`src/rtl/fadd_share_arb_81_pkg.sv`:
```
`default_nettype none
// ============================================================================
// Module      : fadd_pkg_81 (package)
// Description : Shared constants and types for the float-adder share block.
//               FP_W / FP_SIGN_BIT describe the IEEE-754 single format,
//               ADD_LAT_DEFAULT is the adder pipeline depth, and tag_t is
//               one entry of the in-flight tag shift register.
// Revision    : 1.0 - initial release
// ============================================================================
package fadd_pkg_81;

  localparam int FP_W            = 32;
  localparam int FP_SIGN_BIT     = 31;
  localparam int ADD_LAT_DEFAULT = 6;
  // Wide enough for the largest supported requester count (8).
  localparam int TAG_ID_W        = 3;

  typedef struct packed {
    logic                valid;
    logic [TAG_ID_W-1:0] id;
  } tag_t;

  // A-B is issued to the adder as A+(-B): only the sign bit of B changes,
  // so zeros and denormals otherwise pass through untouched.
  function automatic logic [FP_W-1:0] negate_if(input logic [FP_W-1:0] x,
                                                 input logic            sub);
    return sub ? {~x[FP_SIGN_BIT], x[FP_SIGN_BIT-1:0]} : x;
  endfunction

endpackage
`default_nettype wire

```
`src/rtl/fadd_share_arb_81_if.sv`:
```
`default_nettype none
// ============================================================================
// Module      : fadd_share_arb_81_if
// Description : Bus bundle of the float-adder share block.
//   req_valid/req_ready/req_a/req_b/req_sub : requester handshake + operands
//   add_a/add_b/add_result                  : shared adder operands/result
//   rsp_valid/rsp_data                      : one-hot response pulse + data
//   inflight/done_cnt                       : occupancy and completion count
//   enable                                  : grant enable
//   Modport slave = the share block, master = requesters/integration side.
// Revision    : 1.0 - initial release
// ============================================================================
interface fadd_share_arb_81_if #(
  parameter int NREQ = 4,
  parameter int CNTW = 16
);
  import fadd_pkg_81::*;

  logic [NREQ-1:0]      req_valid;
  logic [NREQ-1:0]      req_ready;
  logic [FP_W*NREQ-1:0] req_a;
  logic [FP_W*NREQ-1:0] req_b;
  logic [NREQ-1:0]      req_sub;
  logic [FP_W-1:0]      add_a;
  logic [FP_W-1:0]      add_b;
  logic [FP_W-1:0]      add_result;
  logic [NREQ-1:0]      rsp_valid;
  logic [FP_W-1:0]      rsp_data;
  logic [CNTW-1:0]      inflight;
  logic [CNTW-1:0]      done_cnt;
  logic                 enable;

  modport slave (
    input  req_valid, req_a, req_b, req_sub, add_result, enable,
    output req_ready, add_a, add_b, rsp_valid, rsp_data, inflight, done_cnt
  );

  modport master (
    output req_valid, req_a, req_b, req_sub, add_result, enable,
    input  req_ready, add_a, add_b, rsp_valid, rsp_data, inflight, done_cnt
  );

endinterface
`default_nettype wire

```
`src/rtl/fadd_share_arb_81_rr.sv`:
```
`default_nettype none
// ============================================================================
// Module      : rr_arbiter_81
// Description : Round-robin arbiter with a registered priority pointer.
//   clk81, reset_81 : clock, asynchronous active-high reset
//   req             : request vector
//   enable          : 0 forces an all-zero grant
//   advance         : a grant was taken this cycle; pointer moves past it
//   grant           : one-hot grant (combinational)
//   grant_idx       : encoded index of the granted requester
// Revision    : 1.0 - initial release
// ============================================================================
module rr_arbiter_81 #(
  parameter int NREQ = 4,
  parameter int IDW  = 3
) (
  input  logic            clk81,
  input  logic            reset_81,
  input  logic [NREQ-1:0] req,
  input  logic            enable,
  input  logic            advance,
  output logic [NREQ-1:0] grant,
  output logic [IDW-1:0]  grant_idx
);

  logic [IDW-1:0] r_ptr;
  logic           w_found;

  // Walk ptr, ptr+1, ... (mod NREQ); the first active request wins.
  always_comb begin
    grant     = '0;
    grant_idx = '0;
    w_found   = 1'b0;
    for (int i = 0; i < NREQ; i++) begin
      for (int k = 0; k < NREQ; k++) begin
        if (enable && !w_found && req[k] &&
            (k == ((int'(r_ptr) + i) % NREQ))) begin
          w_found   = 1'b1;
          grant[k]  = 1'b1;
          grant_idx = IDW'(k);
        end
      end
    end
  end

  always_ff @(posedge clk81 or posedge reset_81) begin
    if (reset_81) begin
      r_ptr <= '0;
    end else if (advance) begin
      r_ptr <= (grant_idx == IDW'(NREQ - 1)) ? '0 : grant_idx + IDW'(1);
    end
  end

endmodule
`default_nettype wire

```
`src/rtl/fadd_share_arb_81.sv`:
```
`default_nettype none
// ============================================================================
// Module      : fadd_share_arb_81
// Description : Shares one pipelined float adder among NREQ requesters.
//               Round-robin grant, one issue per cycle into registered
//               operands, a tag shift register tracking each operation
//               through the adder, and a one-hot response pulse back to
//               the originator when its result emerges.
//   clk81    : clock
//   reset_81 : asynchronous active-high reset; in-flight work is dropped
//   bus      : fadd_share_arb_81_if.slave (handshake, adder, responses,
//              counters, enable)
// Revision    : 1.0 - initial release
// ============================================================================
module fadd_share_arb_81
  import fadd_pkg_81::*;
#(
  parameter int NREQ    = 4,
  parameter int IDW     = 3,
  parameter int ADD_LAT = ADD_LAT_DEFAULT,
  parameter int CNTW    = 16
) (
  input  logic                 clk81,
  input  logic                 reset_81,
  fadd_share_arb_81_if.slave   bus
);

  logic [NREQ-1:0] w_grant;
  logic [IDW-1:0]  w_idx;
  logic            w_en_eff;
  logic            w_issue;
  logic [FP_W-1:0] w_sel_a;
  logic [FP_W-1:0] w_sel_b;
  logic            w_sel_sub;
  logic [NREQ-1:0] w_rsp_valid;
  logic [FP_W-1:0] w_rsp_data;
  logic            w_rsp_any;

  logic [FP_W-1:0] r_add_a;
  logic [FP_W-1:0] r_add_b;
  tag_t            r_tag [ADD_LAT+1];
  logic [CNTW-1:0] r_inflight;
  logic [CNTW-1:0] r_done_cnt;

  // Ready must read zero while reset is held, even though the arbiter is
  // combinational off its (already cleared) pointer.
  assign w_en_eff = bus.enable & ~reset_81;
  assign w_issue  = |(bus.req_valid & w_grant);

  rr_arbiter_81 #(
    .NREQ (NREQ),
    .IDW  (IDW)
  ) u_arb (
    .clk81     (clk81),
    .reset_81  (reset_81),
    .req       (bus.req_valid),
    .enable    (w_en_eff),
    .advance   (w_issue),
    .grant     (w_grant),
    .grant_idx (w_idx)
  );

  always_comb begin
    w_sel_a   = '0;
    w_sel_b   = '0;
    w_sel_sub = 1'b0;
    for (int k = 0; k < NREQ; k++) begin
      if (w_idx == IDW'(k)) begin
        w_sel_a   = bus.req_a[k*FP_W +: FP_W];
        w_sel_b   = bus.req_b[k*FP_W +: FP_W];
        w_sel_sub = bus.req_sub[k];
      end
    end
  end

  // Stage 0 of the tag pipe sits alongside the operand registers; the last
  // stage lines up with the cycle add_result carries that operation.
  always_ff @(posedge clk81 or posedge reset_81) begin
    if (reset_81) begin
      r_add_a    <= '0;
      r_add_b    <= '0;
      r_inflight <= '0;
      r_done_cnt <= '0;
      for (int s = 0; s <= ADD_LAT; s++) begin
        r_tag[s] <= '0;
      end
    end else begin
      if (w_issue) begin
        r_add_a <= w_sel_a;
        r_add_b <= negate_if(w_sel_b, w_sel_sub);
      end
      r_tag[0].valid <= w_issue;
      r_tag[0].id    <= TAG_ID_W'(w_idx);
      for (int s = 1; s <= ADD_LAT; s++) begin
        r_tag[s] <= r_tag[s-1];
      end
      r_done_cnt <= r_done_cnt + CNTW'(w_rsp_any);
      case ({w_issue, w_rsp_any})
        2'b10:   r_inflight <= r_inflight + CNTW'(1);
        2'b01:   r_inflight <= r_inflight - CNTW'(1);
        default: r_inflight <= r_inflight;
      endcase
    end
  end

  assign w_rsp_any = r_tag[ADD_LAT].valid;

  always_comb begin
    w_rsp_valid = '0;
    w_rsp_data  = '0;
    if (r_tag[ADD_LAT].valid) begin
      w_rsp_data = bus.add_result;
      for (int k = 0; k < NREQ; k++) begin
        if (r_tag[ADD_LAT].id == TAG_ID_W'(k)) begin
          w_rsp_valid[k] = 1'b1;
        end
      end
    end
  end

  assign bus.req_ready = w_grant;
  assign bus.add_a     = r_add_a;
  assign bus.add_b     = r_add_b;
  assign bus.rsp_valid = w_rsp_valid;
  assign bus.rsp_data  = w_rsp_data;
  assign bus.inflight  = r_inflight;
  assign bus.done_cnt  = r_done_cnt;

  a_inflight_max: assert property (@(posedge clk81) disable iff (reset_81)
    r_inflight <= CNTW'(ADD_LAT + 1));

  a_inflight_underflow: assert property (@(posedge clk81) disable iff (reset_81)
    !(w_rsp_any && !w_issue && (r_inflight == '0)));

endmodule
`default_nettype wire
```
`src/flat_wrapper.sv`:
```
// flat-port wrapper written by rule: the top's interface ports become plain ports
module fadd_share_arb_81_flat import fadd_pkg_81::*;
#(
  parameter int NREQ    = 4,
  parameter int IDW     = 3,
  parameter int ADD_LAT = ADD_LAT_DEFAULT,
  parameter int CNTW    = 16
)
  (clk81, reset_81, bus_req_valid, bus_req_a, bus_req_b, bus_req_sub, bus_add_result, bus_enable, bus_req_ready, bus_add_a, bus_add_b, bus_rsp_valid, bus_rsp_data, bus_inflight, bus_done_cnt);
  fadd_share_arb_81_if #(.NREQ(NREQ), .CNTW(CNTW)) bus_i ();
  input  logic clk81;
  input  logic reset_81;
  input wire logic [$bits(bus_i.req_valid)-1:0] bus_req_valid;
  input wire logic [$bits(bus_i.req_a)-1:0] bus_req_a;
  input wire logic [$bits(bus_i.req_b)-1:0] bus_req_b;
  input wire logic [$bits(bus_i.req_sub)-1:0] bus_req_sub;
  input wire logic [$bits(bus_i.add_result)-1:0] bus_add_result;
  input wire logic [$bits(bus_i.enable)-1:0] bus_enable;
  output wire logic [$bits(bus_i.req_ready)-1:0] bus_req_ready;
  output wire logic [$bits(bus_i.add_a)-1:0] bus_add_a;
  output wire logic [$bits(bus_i.add_b)-1:0] bus_add_b;
  output wire logic [$bits(bus_i.rsp_valid)-1:0] bus_rsp_valid;
  output wire logic [$bits(bus_i.rsp_data)-1:0] bus_rsp_data;
  output wire logic [$bits(bus_i.inflight)-1:0] bus_inflight;
  output wire logic [$bits(bus_i.done_cnt)-1:0] bus_done_cnt;
  assign bus_i.req_valid = bus_req_valid;
  assign bus_i.req_a = bus_req_a;
  assign bus_i.req_b = bus_req_b;
  assign bus_i.req_sub = bus_req_sub;
  assign bus_i.add_result = bus_add_result;
  assign bus_i.enable = bus_enable;
  assign bus_req_ready = bus_i.req_ready;
  assign bus_add_a = bus_i.add_a;
  assign bus_add_b = bus_i.add_b;
  assign bus_rsp_valid = bus_i.rsp_valid;
  assign bus_rsp_data = bus_i.rsp_data;
  assign bus_inflight = bus_i.inflight;
  assign bus_done_cnt = bus_i.done_cnt;
  fadd_share_arb_81 #(.NREQ(NREQ), .IDW(IDW), .ADD_LAT(ADD_LAT), .CNTW(CNTW)) u_core (.clk81(clk81), .reset_81(reset_81), .bus(bus_i));
endmodule
```
`config.mk`:
```
export PLATFORM = ihp-sg13g2
export DESIGN_NAME = fadd_share_arb_81_flat
export DESIGN_NICKNAME = d
export VERILOG_FILES = /design/src/rtl/fadd_share_arb_81_pkg.sv /design/src/rtl/fadd_share_arb_81_if.sv /design/src/rtl/fadd_share_arb_81_rr.sv /design/src/rtl/fadd_share_arb_81.sv /design/src/flat_wrapper.sv
export SDC_FILE = /design/constraint.sdc
export NUM_CORES = 1
export LEC_CHECK = 0
export ABC_AREA = 1
export ABC_CLOCK_PERIOD_IN_PS = 3150
export BUFFER_PORTS_ARGS = -buffer_cell sg13g2_buf_2
export CAP_MARGIN = 10
export CORE_ASPECT_RATIO = 0.6
export CORE_MARGIN = 20
export CORE_UTILIZATION = 42
export DETAILED_ROUTE_END_ITERATION = 7
export GPL_ROUTABILITY_DRIVEN = 0
export MAX_ROUTING_LAYER = Metal4
export PLACE_DENSITY = 0.83
export SYNTH_ARGS = -nofsm -noshare
export SYNTH_HDL_FRONTEND = slang
export SYNTH_SLANG_ARGS = --single-unit
```
`constraint.sdc`:
```
create_clock -name clk81 -period 3.15 [get_ports clk81]
set_input_delay 0.1575 -clock clk81 [delete_from_list [all_inputs] [get_ports clk81]]
set_output_delay 0.1575 -clock clk81 [all_outputs]
set_load 0.005 [all_outputs]
```
# After elaboration in Yosys (flattened, before gate mapping)

Index checks and enable logic that the tools add are counted.

Add/sub/neg operators: 7
Eq/ne operators: 20
Muxes and demuxes: 66
Bitwise logic cells: 7
Reduce and logical (&&, ||, !) cells: 73

Operator list:

| kind                  | count |
|---|---|
| $mux 32               | 10 |
| $logic_not 32->1      | 4 |
| $logic_and 1x1->1     | 47 |
| $mux 3                | 14 |
| $mux 1                | 39 |
| $pmux 16 s2           | 1 |
| $eq 3x3->1 const A    | 6 |
| $add 16x1->16         | 1 |
| $add 16x1->16 const B | 1 |
| $sub 16x1->16 const B | 1 |
| $logic_not 1->1       | 15 |
| $eq 3x2->1 const B    | 4 |
| $eq 2x3->1 const A    | 3 |
| $eq 3x1->1 const B    | 2 |
| $logic_not 3->1       | 2 |
| $reduce_or 2->1       | 3 |
| $add 2x1->2 const B   | 2 |
| $add 2x2->2 const B   | 2 |
| $and 4x4->4           | 1 |
| $eq 2x2->1 const A    | 2 |
| $mux 4                | 1 |
| $reduce_or 4->1       | 1 |
| $and 1x1->1 const A   | 3 |
| $eq 1x2->1 const A    | 1 |
| other kinds (6)       | 7 |

Register bits after elaboration: 126
Input port bits: 299
Word-level logic and storage cells: 192

# Depth between registers and ports, before layout

Gate-level depths: netlist (run 1).

Depth after elaboration: 87
Gate-level depth with buffers: 38
Mapped depth without buffers: 36

# Hierarchy

A second synthesis (run 1) with hierarchy kept.

Cell total of the unflattened synthesis: 840
Area total of the unflattened synthesis: 12768.7 um^2

Modules (own cells, without submodules):

| module            | times used | cells an instance | area an instance (um^2) |
|---|---|---|---|
| fadd_share_arb_81 | 1          | 755               | 11930.5 |
| rr_arbiter_81     | 1          | 85                | 838.3 |

# Worst setup path before layout (run 1)

No wires, ideal clock.

Path type: input-to-reg
From: in reset_81
To: reg u_core.r_inflight[15], in the netlist u_core.bus.inflight[15]
Setup time: 0.118 ns
Data arrival time: 3.004 ns
Setup slack: 0.028 ns
Stages: 37
Buffers on the path: 2
Cells stage by stage: inv_4 -> nand3_1 -> nor2_2 -> inv_1 -> nand2_1 -> nor2_2 -> o21ai_1 -> nor2b_2 -> inv_2 -> nor3_2 -> nand3_1 -> nor2_2 -> nor2b_2 -> buf_8 -> nor2b_2 -> nand4_1 -> buf_8 -> xnor2_1 -> nor2b_2 -> nand2_2 -> nand2_2 -> nand3_1 -> nand2_2 -> nand2_2 -> nand2_2 -> nand3_1 -> nand2_2 -> nand3_1 -> nand2_2 -> nand3_1 -> nand2_2 -> nand3_1 -> nand2_1 -> nand2_1 -> nand2_1 -> nand2_2 -> nand2_2

Cells in the longest elaborated chain, start to end: 84

RTL lines:

| element                                          | line                       | source |
|---|---|---|
| start, declared                                  | flat_wrapper.sv:12         | `input logic reset_81;` |
| $not 1->1 (*)                                    | fadd_share_arb_81.sv:47    | `assign w_en_eff = bus.enable & ~reset_81;` |
| $and 1x1->1 (*)                                  | fadd_share_arb_81.sv:47    |  |
| $logic_and 1x1->1 (2 in a row)                   | fadd_share_arb_81_rr.sv:36 | `if (enable && !w_found && req[k] &&` |
| $mux 1                                           | fadd_share_arb_81_rr.sv:36 |  |
| $logic_not 1->1                                  | fadd_share_arb_81_rr.sv:36 |  |
| $logic_and 1x1->1 (3 in a row)                   | fadd_share_arb_81_rr.sv:36 |  |
| $mux 1                                           | fadd_share_arb_81_rr.sv:36 |  |
| $logic_not 1->1                                  | fadd_share_arb_81_rr.sv:36 |  |
| (+63 left out)                                   | -                          |  |
| $mux 1                                           | fadd_share_arb_81_rr.sv:36 |  |
| $logic_not 1->1                                  | fadd_share_arb_81_rr.sv:36 |  |
| $logic_and 1x1->1 (3 in a row)                   | fadd_share_arb_81_rr.sv:36 |  |
| $mux 1                                           | fadd_share_arb_81_rr.sv:36 |  |
| $and 4x4->4 (*)                                  | fadd_share_arb_81.sv:48    | `assign w_issue = \|(bus.req_valid & w_grant);` |
| $reduce_or 4->1 (*)                              | fadd_share_arb_81.sv:48    |  |
| $eq 2x1->1 or $eq 2x2->1 (tied branches)         | fadd_share_arb_81.sv:98    | `case ({w_issue, w_rsp_any})` |
| $pmux 16 s2 or $reduce_bool 2->1 (tied branches) | -                          |  |
| end signal, assigned                             | fadd_share_arb_81.sv:99    | `2'b10: r_inflight <= r_inflight + CNTW'(1);` |
| end signal, assigned                             | fadd_share_arb_81.sv:100   | `2'b01: r_inflight <= r_inflight - CNTW'(1);` |
| end signal, assigned                             | fadd_share_arb_81.sv:101   | `default: r_inflight <= r_inflight;` |
| end, declared                                    | fadd_share_arb_81.sv:42    | `logic [CNTW-1:0] r_inflight;` |

Mark *: on every way between the ends. The rest lies on a longest branch, timed or not.
A chain may end at the register's enable or synchronous reset.

# Worst setup path in the final report (run 1)

From: reg u_core.u_arb.r_ptr[0]
To: reg u_core.r_inflight[14], in the netlist u_core.bus.inflight[14]

Cells in the longest elaborated chain, start to end: 82

RTL lines:

| element                                          | line                       | source |
|---|---|---|
| start, declared                                  | fadd_share_arb_81_rr.sv:26 | `logic [IDW-1:0] r_ptr;` |
| start signal, assigned                           | fadd_share_arb_81_rr.sv:50 | `r_ptr <= (grant_idx == IDW'(NREQ - 1)) ? '0 : grant_idx + IDW'(1);` |
| $logic_not 32->1                                 | fadd_share_arb_81_rr.sv:37 | `(k == ((int'(r_ptr) + i) % NREQ))) begin` |
| $logic_and 1x1->1                                | fadd_share_arb_81_rr.sv:36 |  |
| $mux 1                                           | fadd_share_arb_81_rr.sv:36 |  |
| $logic_not 1->1                                  | fadd_share_arb_81_rr.sv:36 |  |
| $logic_and 1x1->1 (3 in a row)                   | fadd_share_arb_81_rr.sv:36 |  |
| $mux 1                                           | fadd_share_arb_81_rr.sv:36 |  |
| $logic_not 1->1                                  | fadd_share_arb_81_rr.sv:36 |  |
| $logic_and 1x1->1 (3 in a row)                   | fadd_share_arb_81_rr.sv:36 |  |
| (+60 left out)                                   | -                          |  |
| $mux 1                                           | fadd_share_arb_81_rr.sv:36 |  |
| $logic_not 1->1                                  | fadd_share_arb_81_rr.sv:36 |  |
| $logic_and 1x1->1 (3 in a row)                   | fadd_share_arb_81_rr.sv:36 |  |
| $mux 1                                           | fadd_share_arb_81_rr.sv:36 |  |
| $and 4x4->4 (*)                                  | fadd_share_arb_81.sv:48    |  |
| $reduce_or 4->1 (*)                              | fadd_share_arb_81.sv:48    |  |
| $eq 2x1->1 or $eq 2x2->1 (tied branches)         | fadd_share_arb_81.sv:98    |  |
| $pmux 16 s2 or $reduce_bool 2->1 (tied branches) | -                          |  |

Marked as above.

==> reports/results.ini, run 1 <==
[outcome]
status = finished with violations
violations = fanout limit

[worst_setup_path]
cp_data_arrival_time_ns = 3.14
worst_setup_path_start_kind = flop
slowest_delay_ns = 0.21
path_common_cell = nor2b_2
crit_fanout = 5
path_buf_inv = 2
cpMaxStageDelayCell = dfrbpq_2
critPathRequiredTime_ns = 3.39
critPathTopFamily = simple AND/OR/NAND/NOR gates
path_class = reg2reg
cp-end-kind = flop

[cells_and_area]
drive_gt1_frac = 0.388
final_nets = 1689
mostFrequentLayoutCells = 436 x buf_2, 117 x dfrbpq_1, 112 x buf_1
final_common_cell = buf_2
num_antenna_cells = 0
syn2layout_area_growth_pct = 50.7
fin_cells = 1397

[clocking]
cts_tree = done
cts_buffers = 49
cts_sinks = 119
cts-root-buf = buf_8
cts.clk_slew.worst_paths_ns = 0.02
clock_path_buffers = 3
clock_latency_ns = 0.36
htree_levels = 5

[power_and_ir_drop]
leakage_nw = 762
power_density_nw_per_um2 = 460
total_power_mw = 8.58
ir_drop_mv = 8.39
pwr-share-comb = 0.371
p_sw_mw = 2.63
sw_frac_of_total = 0.307
p_seq_frac = 0.384
power_frac_clock = 0.245
p_int_mw = 5.95

[timing]
rsz0062_at_grt = yes
maxSlewHeadroom = 0.817
max_freq_ghz = 0.344
min_period_over_period = 0.922
drv_fanout = 1
finClkSkew_ns = 0.00800
setup_viol = 0
drv_slew = 0
worstMarginPinSlew_ns = 0.460
hold_viol = 0
finalWorstSetupSlack_ns = 0.246
layout_min_cycle_time_ns = 2.90

[global_route]
grt_pass1_vias = 8237
grt_pass1_wl_um = 62500
antenna_found_initial = 0
grt_use_metal4 = 0.00123
grt_max_degree = 17
grt_use_total = 0.168
grt_use_metal2 = 0.290
grt_overflow = 0
grtUsagemetal3 = 0.203
grt.busiest_layer = Metal2

[placed_design]
dp_cells = 1316
dp_hpwl_um = 35900
place_ws_ns = 0.0141
portBuffers = 434

[logic_synthesis]
synth_seq_cells = 119
ys_types = 30
syn_area_um2 = 12400
yosysSeqAreaShare = 0.471
yosys_warnings = 1
avgSynthCellArea_um2 = 15.0
synthCells = 824
synthesis.nets = 1123

[job]
max-cap-violations = 0

[route]
drc = 0
ant_nets = 0
dr.first_iter.drc_count = 523
wl_per_cell_um = 30.9
vias = 7994
vias_per_cell = 5.72
dr.pass1.iters = 4
routed_wl_um = 43200

[floorplan]
initial_core_util = 0.435
tap_cells = 0
core_um2 = 28400
ios = 435
dieArea_um2 = 45200
row_count = 34
dieWidth_um = 262
die_h_um = 173

[hold_path]
hold_class = in2reg

timing repair:
| action | in CTS | in global routing |
|---|---|---|
| setup buffers | 1 | 9 |
| pin swaps | 1 | 7 |
| hold buffers | 13 | 0 |
| gates resized for setup | 0 | 11 |
| hold endpoints to repair | 13 | 0 |
| cloned | 0 | 0 |
| setup endpoints to repair | 1 | 15 |
area by class of cell:
class	count	area, um2
clock buffers	49	1500
clock inverters	9	49.0
fillers	1446	9790
inverters	105	586
multi-input cells	549	5590
flip-flops and latches	119	5830
repair buffers	566	5080
routing by layer:
layer / wire, um / share of wire / up-vias
Metal1: - / - / 4052
Metal2: 22000 / 0.51 / 3689
Metal3: 19700 / 0.46 / 253
Metal4: 1490 / 0.034 / 0
Metal5: 0 / 0 / -
per-stage QoR:
| step | area (um2) | hold slack [ns] | setup TNS (ns) | util |
|---|---|---|---|---|
| after floorplan | 12400 | 0.184 | 0 | - |
| after global placement | 16700 | 0.184 | 0 | 0.589 |
| after detailed placement | 16800 | 0.184 | 0 | 0.589 |
| after CTS | 18500 | 0.00123 | 0 | 0.652 |
| after global routing | 18600 | 0.00341 | -0.0366 | 0.656 |
| final | 18600 | 0.0246 | 0 | 0.656 |
path summary, 6_finish.rpt:
kind                                  startpoint  slack [ns]                 endpoint  depth (start not counted)
max                        u_core.u_arb.r_ptr[0]        0.25  u_core.bus.inflight[14]                         33
min reg2reg                     u_core.r_tag[23]        0.19         u_core.r_tag[19]                          0
min                                bus_req_b[55]        0.02     u_core.bus.add_b[23]                          3
max in group asynchronous               reset_81        1.64     u_core.bus.add_a[25]                          9
max reg2reg                u_core.u_arb.r_ptr[0]        0.25  u_core.bus.inflight[14]                         33
min in group asynchronous               reset_81        0.18          u_core.r_tag[1]                          3
cells in the mapped netlist, drive strengths merged:
library cell	n	share of area
nand3	22	0.016
nand4	3	0.0026
a22oi	43	0.038
a221oi	61	0.072
nor2b	59	0.046
inv	105	0.047
xnor2	25	0.029
nand2b	6	0.0044
nand3b	3	0.0031
o21ai	21	0.015
and2	21	0.015
a21o	26	0.027
xor2	10	0.012
nor4	1	0.00088
nand2	120	0.074
a21oi	76	0.056
and3	3	0.0031
nor2	39	0.026
buf	51	0.033
nor3	10	0.0079
dfrbpq	119	0.47
state kept, by name (all words and copies together) (netlist names):
register	flops
u_core.bus.done_cnt	16
u_core.w_rsp_any	1
u_core.r_tag	20
u_core.bus.add_a	32
u_core.bus.add_b	32
u_core.u_arb.r_ptr	2
u_core.bus.inflight	16
tightest hold or removal path, stage by stage:
cell,delay [ns]
buf_2,0.06
a21oi_1,0.07
a22oi_1,0.06
cell families after synthesis:
kind of cell | after synthesis | share of synthesized area
AND/OR/NAND/NOR | 287 | 0.200
buffers and inverters | 156 | 0.0801
XOR/XNOR | 35 | 0.0411
flip-flops | 119 | 0.471
AO/OA/AOI/OAI | 227 | 0.207
power groups by stage:
stage          Clock, mW  Sequential (mW)  Combinational, mW
6_report            2.10             3.30               3.18
4_1_cts             2.12             3.29               3.12
3_3_place_gp           0             3.28               2.99
5_1_grt             2.19             3.34               3.51
3_5_place_dp           0             3.30               3.08
2_1_floorplan          0             3.24               1.75
Power figures use the tool's default switching activity.
==> run 2: changes to the inputs <==
--- a/config.mk
+++ b/config.mk
@@ -10,12 +10,11 @@
 export BUFFER_PORTS_ARGS = -buffer_cell sg13g2_buf_2
 export CAP_MARGIN = 10
 export CORE_ASPECT_RATIO = 0.6
-export CORE_MARGIN = 20
 export CORE_UTILIZATION = 42
 export DETAILED_ROUTE_END_ITERATION = 7
 export GPL_ROUTABILITY_DRIVEN = 0
 export MAX_ROUTING_LAYER = Metal4
-export PLACE_DENSITY = 0.83
+export PLACE_DENSITY_LB_ADDON = 0.15
 export SYNTH_ARGS = -nofsm -noshare
 export SYNTH_HDL_FRONTEND = slang
 export SYNTH_SLANG_ARGS = --single-unit
==> run 2 against run 1 <==
The flow still finishes with violations (fanout limit). Register-to-register slack better by 0.03 ns. Clock power about the same. Die area is 4.7% lower. Global-route usage is 0.39 points lower. Clock skew decreased by 0.00098 ns. Wire length shrank 7.9%. Highest routed layer unchanged. Sequential share of layout area down 0.12 points. Design area rose by 0.39%.
==> reports/results.ini, run 2 (synthesis results as in run 1) <==
[power_and_ir_drop]
ir_drop_mv = 16.1  ; was 8.39 mV
power_density_nw_per_um2 = 452  ; was 460 nW/um2
leakage_nw = 753  ; was 762 nW

[timing]
fin_tns_setup_ns = 0  ; unchanged
min_period_over_period = 0.911  ; was 0.922
drv_slew = 0  ; unchanged
layout_min_cycle_time_ns = 2.87  ; was 2.90 ns
drv_fanout = 1  ; unchanged
maxSlewHeadroom = 0.802  ; was 0.817
finalWorstSetupSlack_ns = 0.279  ; was 0.246 ns
max_freq_ghz = 0.348  ; was 0.344 GHz
hold_viol = 0  ; unchanged
finClkSkew_ns = 0.00702  ; was 0.00800 ns
rsz0062_at_grt = yes  ; unchanged
setup_viol = 0  ; unchanged
worstMarginPinSlew_ns = 0.497  ; was 0.460 ns

[cells_and_area]
num-fill-cells = 1474  ; was 1,446
fin_cells = 1399  ; was 1,397
syn2layout_area_growth_pct = 51.2  ; was 50.7%
final_common_cell = buf_2  ; unchanged
mostFrequentLayoutCells = 442 x buf_2, 117 x dfrbpq_1, 108 x inv_1  ; was 436 x buf_2, 117 x dfrbpq_1, 112 x buf_1
drive_gt1_frac = 0.388  ; about the same
final_nets = 1691  ; was 1,689
num_antenna_cells = 0  ; unchanged

[global_route]
grt_max_degree = 17  ; unchanged
grt_use_total = 0.164  ; was 0.168
grt_overflow = 0  ; unchanged
grt_pass1_wl_um = 58400  ; was 62,500 um
antenna_found_initial = 0  ; unchanged
grt_pass1_vias = 8198  ; was 8,237

[route]
metal2Wirelength_um = 20100  ; was 22,000 um
route.metal3.wl_um = 18600  ; was 19,700 um
routed_wl_um = 39800  ; was 43,200 um
ant_nets = 0  ; unchanged
dr.first_iter.drc_count = 369  ; was 523
wl_per_cell_um = 28.5  ; was 30.9 um
drc = 0  ; unchanged
dr.pass1.iters = 4  ; unchanged
vias = 7758  ; was 7,994
wl_metal4_um = 1190  ; was 1490 um
vias_per_cell = 5.55  ; was 5.72
top_layer_used = Metal4  ; unchanged

[floorplan]
initial_core_util = 0.435  ; unchanged
die_h_um = 168  ; was 173 um
tap_cells = 0  ; unchanged
dieWidth_um = 257  ; was 262 um
row_count = 34  ; unchanged
ios = 435  ; unchanged
core_um2 = 28400  ; unchanged
dieArea_um2 = 43100  ; was 45,200 um2

[outcome]
status = finished with violations  ; unchanged
violations = fanout limit  ; unchanged

[worst_setup_path]
crit_fanout = 7  ; was 5
slowest_delay_ns = 0.21  ; about the same
path_common_cell = nand2_1  ; was nor2b_2
rr_worst_depth = 31  ; was 33
cpMaxStageDelayCell = dfrbpq_2  ; unchanged
cp_data_arrival_time_ns = 3.10  ; was 3.14 ns
cp-end-kind = flop  ; unchanged
startpoint = u_core.u_arb.r_ptr[1]  ; was u_core.u_arb.r_ptr[0]
path_buf_inv = 3  ; was 2
r2r-start = u_core.u_arb.r_ptr[1]  ; was u_core.u_arb.r_ptr[0]
reg2reg_setup_slack_ns = 0.28  ; was 0.25 ns
path_class = reg2reg  ; unchanged
worst_setup_path_start_kind = flop  ; unchanged
critPathTopFamily = simple AND/OR/NAND/NOR gates  ; unchanged
r2r-end = u_core.bus.inflight[14]  ; unchanged
critPathRequiredTime_ns = 3.38  ; was 3.39 ns

[clocking]
cts-root-buf = buf_8  ; unchanged
cts.clk_slew.worst_paths_ns = 0.02  ; about the same
cts_sinks = 119  ; unchanged
cts_buffers = 49  ; unchanged
htree_levels = 5  ; unchanged
clock_latency_ns = 0.36  ; about the same
cts_tree = done  ; unchanged
clock_path_buffers = 3  ; unchanged

[hold_path]
whs_path_depth = 3  ; unchanged
worstHoldEndpoint = u_core.bus.add_b[1]  ; was u_core.bus.add_b[23]
hp-start = bus_req_b[33]  ; was bus_req_b[55]
hold_class = in2reg  ; unchanged

[placed_design]
place_ws_ns = 0.0753  ; was 0.0141 ns
portBuffers = 434  ; unchanged
dp_cells = 1308  ; was 1,316
dp_hpwl_um = 32900  ; was 35,900 um

[job]
max-cap-violations = 0  ; unchanged

## run 2: cell types whose count changed in the layout (fill, tap and decap cells not counted), moves of 2 or more
cell,change
buf_1,-12
buf_2,+6
buf_8,-2
dlygate4sd3_1,+10
nand2_1,+3
nand2_2,-3
## run 2: cell type report
| type | count | area (um2) | share of cell area |
|---|---|---|---|
| flip-flops and latches | 119 | 5830 | 0.312 |
| multi-input cells | 549 | 5580 | 0.298 |
| clock inverters | 9 | 49.0 | 0.00262 |
| inverters | 105 | 586 | 0.0313 |
| clock buffers | 49 | 1500 | 0.0804 |
| repair buffers | 568 | 5160 | 0.276 |
## run 2: layer usage
metal | vias up | GRT usage
Metal2 | 3560 | 0.281
Metal3 | 157 | 0.201
Metal5 | - | -
Metal4 | 0 | 0
Metal1 | 4041 | -
## run 2: how the worst max path moves through the flow
stage | endpoint | slack (ns) | depth (start not counted)
after CTS | u_core.bus.inflight[15] | 0.09 | 31
after floorplan | u_core.bus.inflight[15] | 0.03 | 37
final | u_core.bus.inflight[14] | 0.28 | 31
after global placement | u_core.bus.add_a[25] | 0.17 | 21
after detailed placement | u_core.bus.inflight[15] | 0.08 | 33
after global routing | u_core.bus.inflight[15] | -0.001 | 36
## run 2: power breakdown
group	internal [mW]	switching [mW]
Clock	1.51	0.599
Sequential	3.02	0.259
Combinational	1.39	1.68
## run 2: stage by stage
stage | instance area, um2 | util | power, mW | hold slack (ns)
2_1_floorplan | 12400 | - | 4.99 | 0.184
3_3_place_gp | 16700 | 0.586 | 6.26 | 0.184
3_5_place_dp | 16700 | 0.586 | 6.28 | 0.184
4_1_cts | 18600 | 0.653 | 8.44 | 0.00167
5_1_grt | 18700 | 0.658 | 8.97 | 0.000836
6_report | 18700 | 0.658 | 8.46 | 0.0170
## run 2: what timing repair did
action / CTS / global route
setup buffers: 0 / 10
setup endpoints to repair: 0 / 38
hold endpoints to repair: 21 / 1
hold buffers: 21 / 2
resized for setup: 0 / 8
## run 2: worst min-delay path, stage by stage
cell and delay [ns]:
buf_2 0.06, a21oi_1 0.07, a22oi_1 0.06
==> run 3: changes to the inputs <==
--- a/config.mk
+++ b/config.mk
@@ -10,7 +10,7 @@
 export BUFFER_PORTS_ARGS = -buffer_cell sg13g2_buf_2
 export CAP_MARGIN = 10
 export CORE_ASPECT_RATIO = 0.6
-export CORE_UTILIZATION = 42
+export CORE_UTILIZATION = 35
 export DETAILED_ROUTE_END_ITERATION = 7
 export GPL_ROUTABILITY_DRIVEN = 0
 export MAX_ROUTING_LAYER = Metal4
==> constraint.sdc (replaced) <==
create_clock -name clk81 -period 3.15 [get_ports clk81]
set_input_delay 0.315 -clock clk81 [delete_from_list [all_inputs] [get_ports clk81]]
set_output_delay 0.315 -clock clk81 [all_outputs]
set_load 0.005 [all_outputs]
==> run 3 against run 2 <==
The flow still finishes with violations (fanout limit). Final cell count decreased by 1.6%. Non-clock buffer count decreased by 23. Setup slack got worse by 0.014 ns. Fmax decreased by 0.49%. Wire length increased by 3.9%. Global-route usage decreased by 1.9 points. Critical path type unchanged. Critical endpoint is now u_core.bus.inflight[15]. Largest power group unchanged.
==> reports/results.ini, run 3 (synthesis results as in run 1) <==
[outcome]
status = finished with violations  ; unchanged
violations = fanout limit  ; unchanged

[placed_design]
place_ws_ns = -0.0261  ; was 0.0753 ns
dp_hpwl_um = 34800  ; was 32,900 um
dp_cells = 1311  ; was 1,308
post_dp_cell_area_um2 = 16700  ; about the same
portBuffers = 434  ; unchanged

[floorplan]
initial_core_util = 0.355  ; was 0.435
ios = 435  ; unchanged
dieWidth_um = 278  ; was 257 um
die_h_um = 181  ; was 168 um
tap_cells = 0  ; unchanged
core_um2 = 34800  ; was 28,400 um2
row_count = 38  ; was 34
dieArea_um2 = 50200  ; was 43,100 um2

[clocking]
cts_tree = done  ; unchanged
cts.hold.buffers_added = 0  ; was 21
clock_path_buffers = 3  ; unchanged
cts_buffers = 49  ; unchanged
clock_latency_ns = 0.36  ; about the same
cts_sinks = 119  ; unchanged
cts.clk_slew.worst_paths_ns = 0.02  ; about the same
htree_levels = 5  ; unchanged
cts-root-buf = buf_8  ; unchanged

[worst_setup_path]
path_buf_inv = 2  ; was 3
worst_setup_path_start_kind = flop  ; unchanged
crit_fanout = 4  ; was 7
critPathRequiredTime_ns = 3.39  ; was 3.38 ns
startpoint = u_core.u_arb.r_ptr[0]  ; was u_core.u_arb.r_ptr[1]
path_common_cell = nand2_2  ; was nand2_1
path_class = reg2reg  ; unchanged
r2r-start = u_core.u_arb.r_ptr[0]  ; was u_core.u_arb.r_ptr[1]
cp-end-kind = flop  ; unchanged
critPathTopFamily = simple AND/OR/NAND/NOR gates  ; unchanged
cpMaxStageDelayCell = dfrbpq_2  ; unchanged
slowest_delay_ns = 0.21  ; about the same
cp_data_arrival_time_ns = 3.12  ; was 3.10 ns

[timing]
max_freq_ghz = 0.347  ; was 0.348 GHz
holdWs_ns = 0.138  ; was 0.0170 ns
min_period_over_period = 0.916  ; was 0.911
layout_min_cycle_time_ns = 2.89  ; was 2.87 ns
finClkSkew_ns = 0.00562  ; was 0.00702 ns
finalWorstSetupSlack_ns = 0.265  ; was 0.279 ns
worstMarginPinSlew_ns = 0.279  ; was 0.497 ns
maxSlewHeadroom = 0.889  ; was 0.802
drv_fanout = 1  ; unchanged
fin_tns_setup_ns = 0  ; unchanged
setup_viol = 0  ; unchanged
drv_slew = 0  ; unchanged
hold_viol = 0  ; unchanged
rsz0062_at_grt = yes  ; unchanged

[route]
wl_per_cell_um = 30.1  ; was 28.5 um
dr.first_iter.drc_count = 403  ; was 369
drc = 0  ; unchanged
dr.pass1.iters = 5  ; was 4
vias_per_cell = 5.63  ; was 5.55
routed_wl_um = 41400  ; was 39,800 um
ant_nets = 0  ; unchanged
vias = 7742  ; was 7,758

[hold_path]
hold_class = in2reg  ; unchanged
hp-start = bus_req_b[3]  ; was bus_req_b[33]

[cells_and_area]
num_antenna_cells = 0  ; unchanged
final_nets = 1668  ; was 1,691
final_common_cell = buf_2  ; unchanged
mostFrequentLayoutCells = 438 x buf_2, 117 x dfrbpq_1, 109 x inv_1  ; was 442 x buf_2, 117 x dfrbpq_1, 108 x inv_1
drive_gt1_frac = 0.390  ; was 0.388
fin_cells = 1376  ; was 1,399
syn2layout_area_growth_pct = 48.1  ; was 51.2%
num-fill-cells = 2068  ; was 1,474
post-route-cell-area_um2 = 18300  ; was 18,700 um2

[global_route]
antenna_found_initial = 0  ; unchanged
grt_max_degree = 17  ; unchanged
grt_pass1_vias = 8277  ; was 8,198
grt_pass1_wl_um = 60000  ; was 58,400 um
grt_use_total = 0.145  ; was 0.164
grt_overflow = 0  ; unchanged

[job]
max-cap-violations = 0  ; unchanged

[power_and_ir_drop]
power_density_nw_per_um2 = 459  ; was 452 nW/um2
ir_drop_mv = 12.6  ; was 16.1 mV
leakage_nw = 1150  ; was 753 nW

-- run 3: cell type report --
class | instances | area [um2] | area share
multi-input combinational | 549 | 5580 | 0.305
clock buffer | 49 | 1500 | 0.0821
sequential | 119 | 5830 | 0.318
inverter | 105 | 591 | 0.0323
timing repair buffer | 545 | 4760 | 0.260
clock inverter | 9 | 49.0 | 0.00267
-- run 3: worst min-delay path, stage by stage --
cell	delay, ns
buf_2	0.06
nand2_1	0.04
a22oi_1	0.05
-- run 3: path summary, 6_finish.rpt --
kind | endpoint | slack, ns | cells after the start
min | u_core.bus.add_b[3] | 0.14 | 3
min reg2reg | u_core.r_tag[20] | 0.19 | 0
max reg2reg | u_core.bus.inflight[15] | 0.26 | 35
max in group asynchronous | u_core.r_tag[23] | 1.76 | 7
max | u_core.bus.inflight[15] | 0.26 | 35
min in group asynchronous | u_core.bus.add_b[25] | 0.41 | 3
-- run 3: through the flow --
step                      utilization  total power [mW]
final                           0.526              8.41
after global placement          0.479              6.28
after CTS                       0.524              8.44
after detailed placement        0.479              6.29
after global routing            0.526              8.96
after floorplan                     -              4.99
-- run 3: layer usage --
metal,track usage,vias to the layer above,wire [um]
Metal3,0.176,141,19000
Metal1,-,4002,-
Metal4,0,0,1120
Metal2,0.249,3599,21300
Metal5,-,-,0
-- run 3: repair_timing --
item,CTS,global route
setup buffers,0,7
gates resized for setup,0,6
endpoints found under the setup margin,0,4
-- run 3: where the power goes --
group,internal (mW),switching [mW]
clock network,1.51,0.609
registers,3.02,0.259
logic,1.35,1.66
total,5.89,2.53
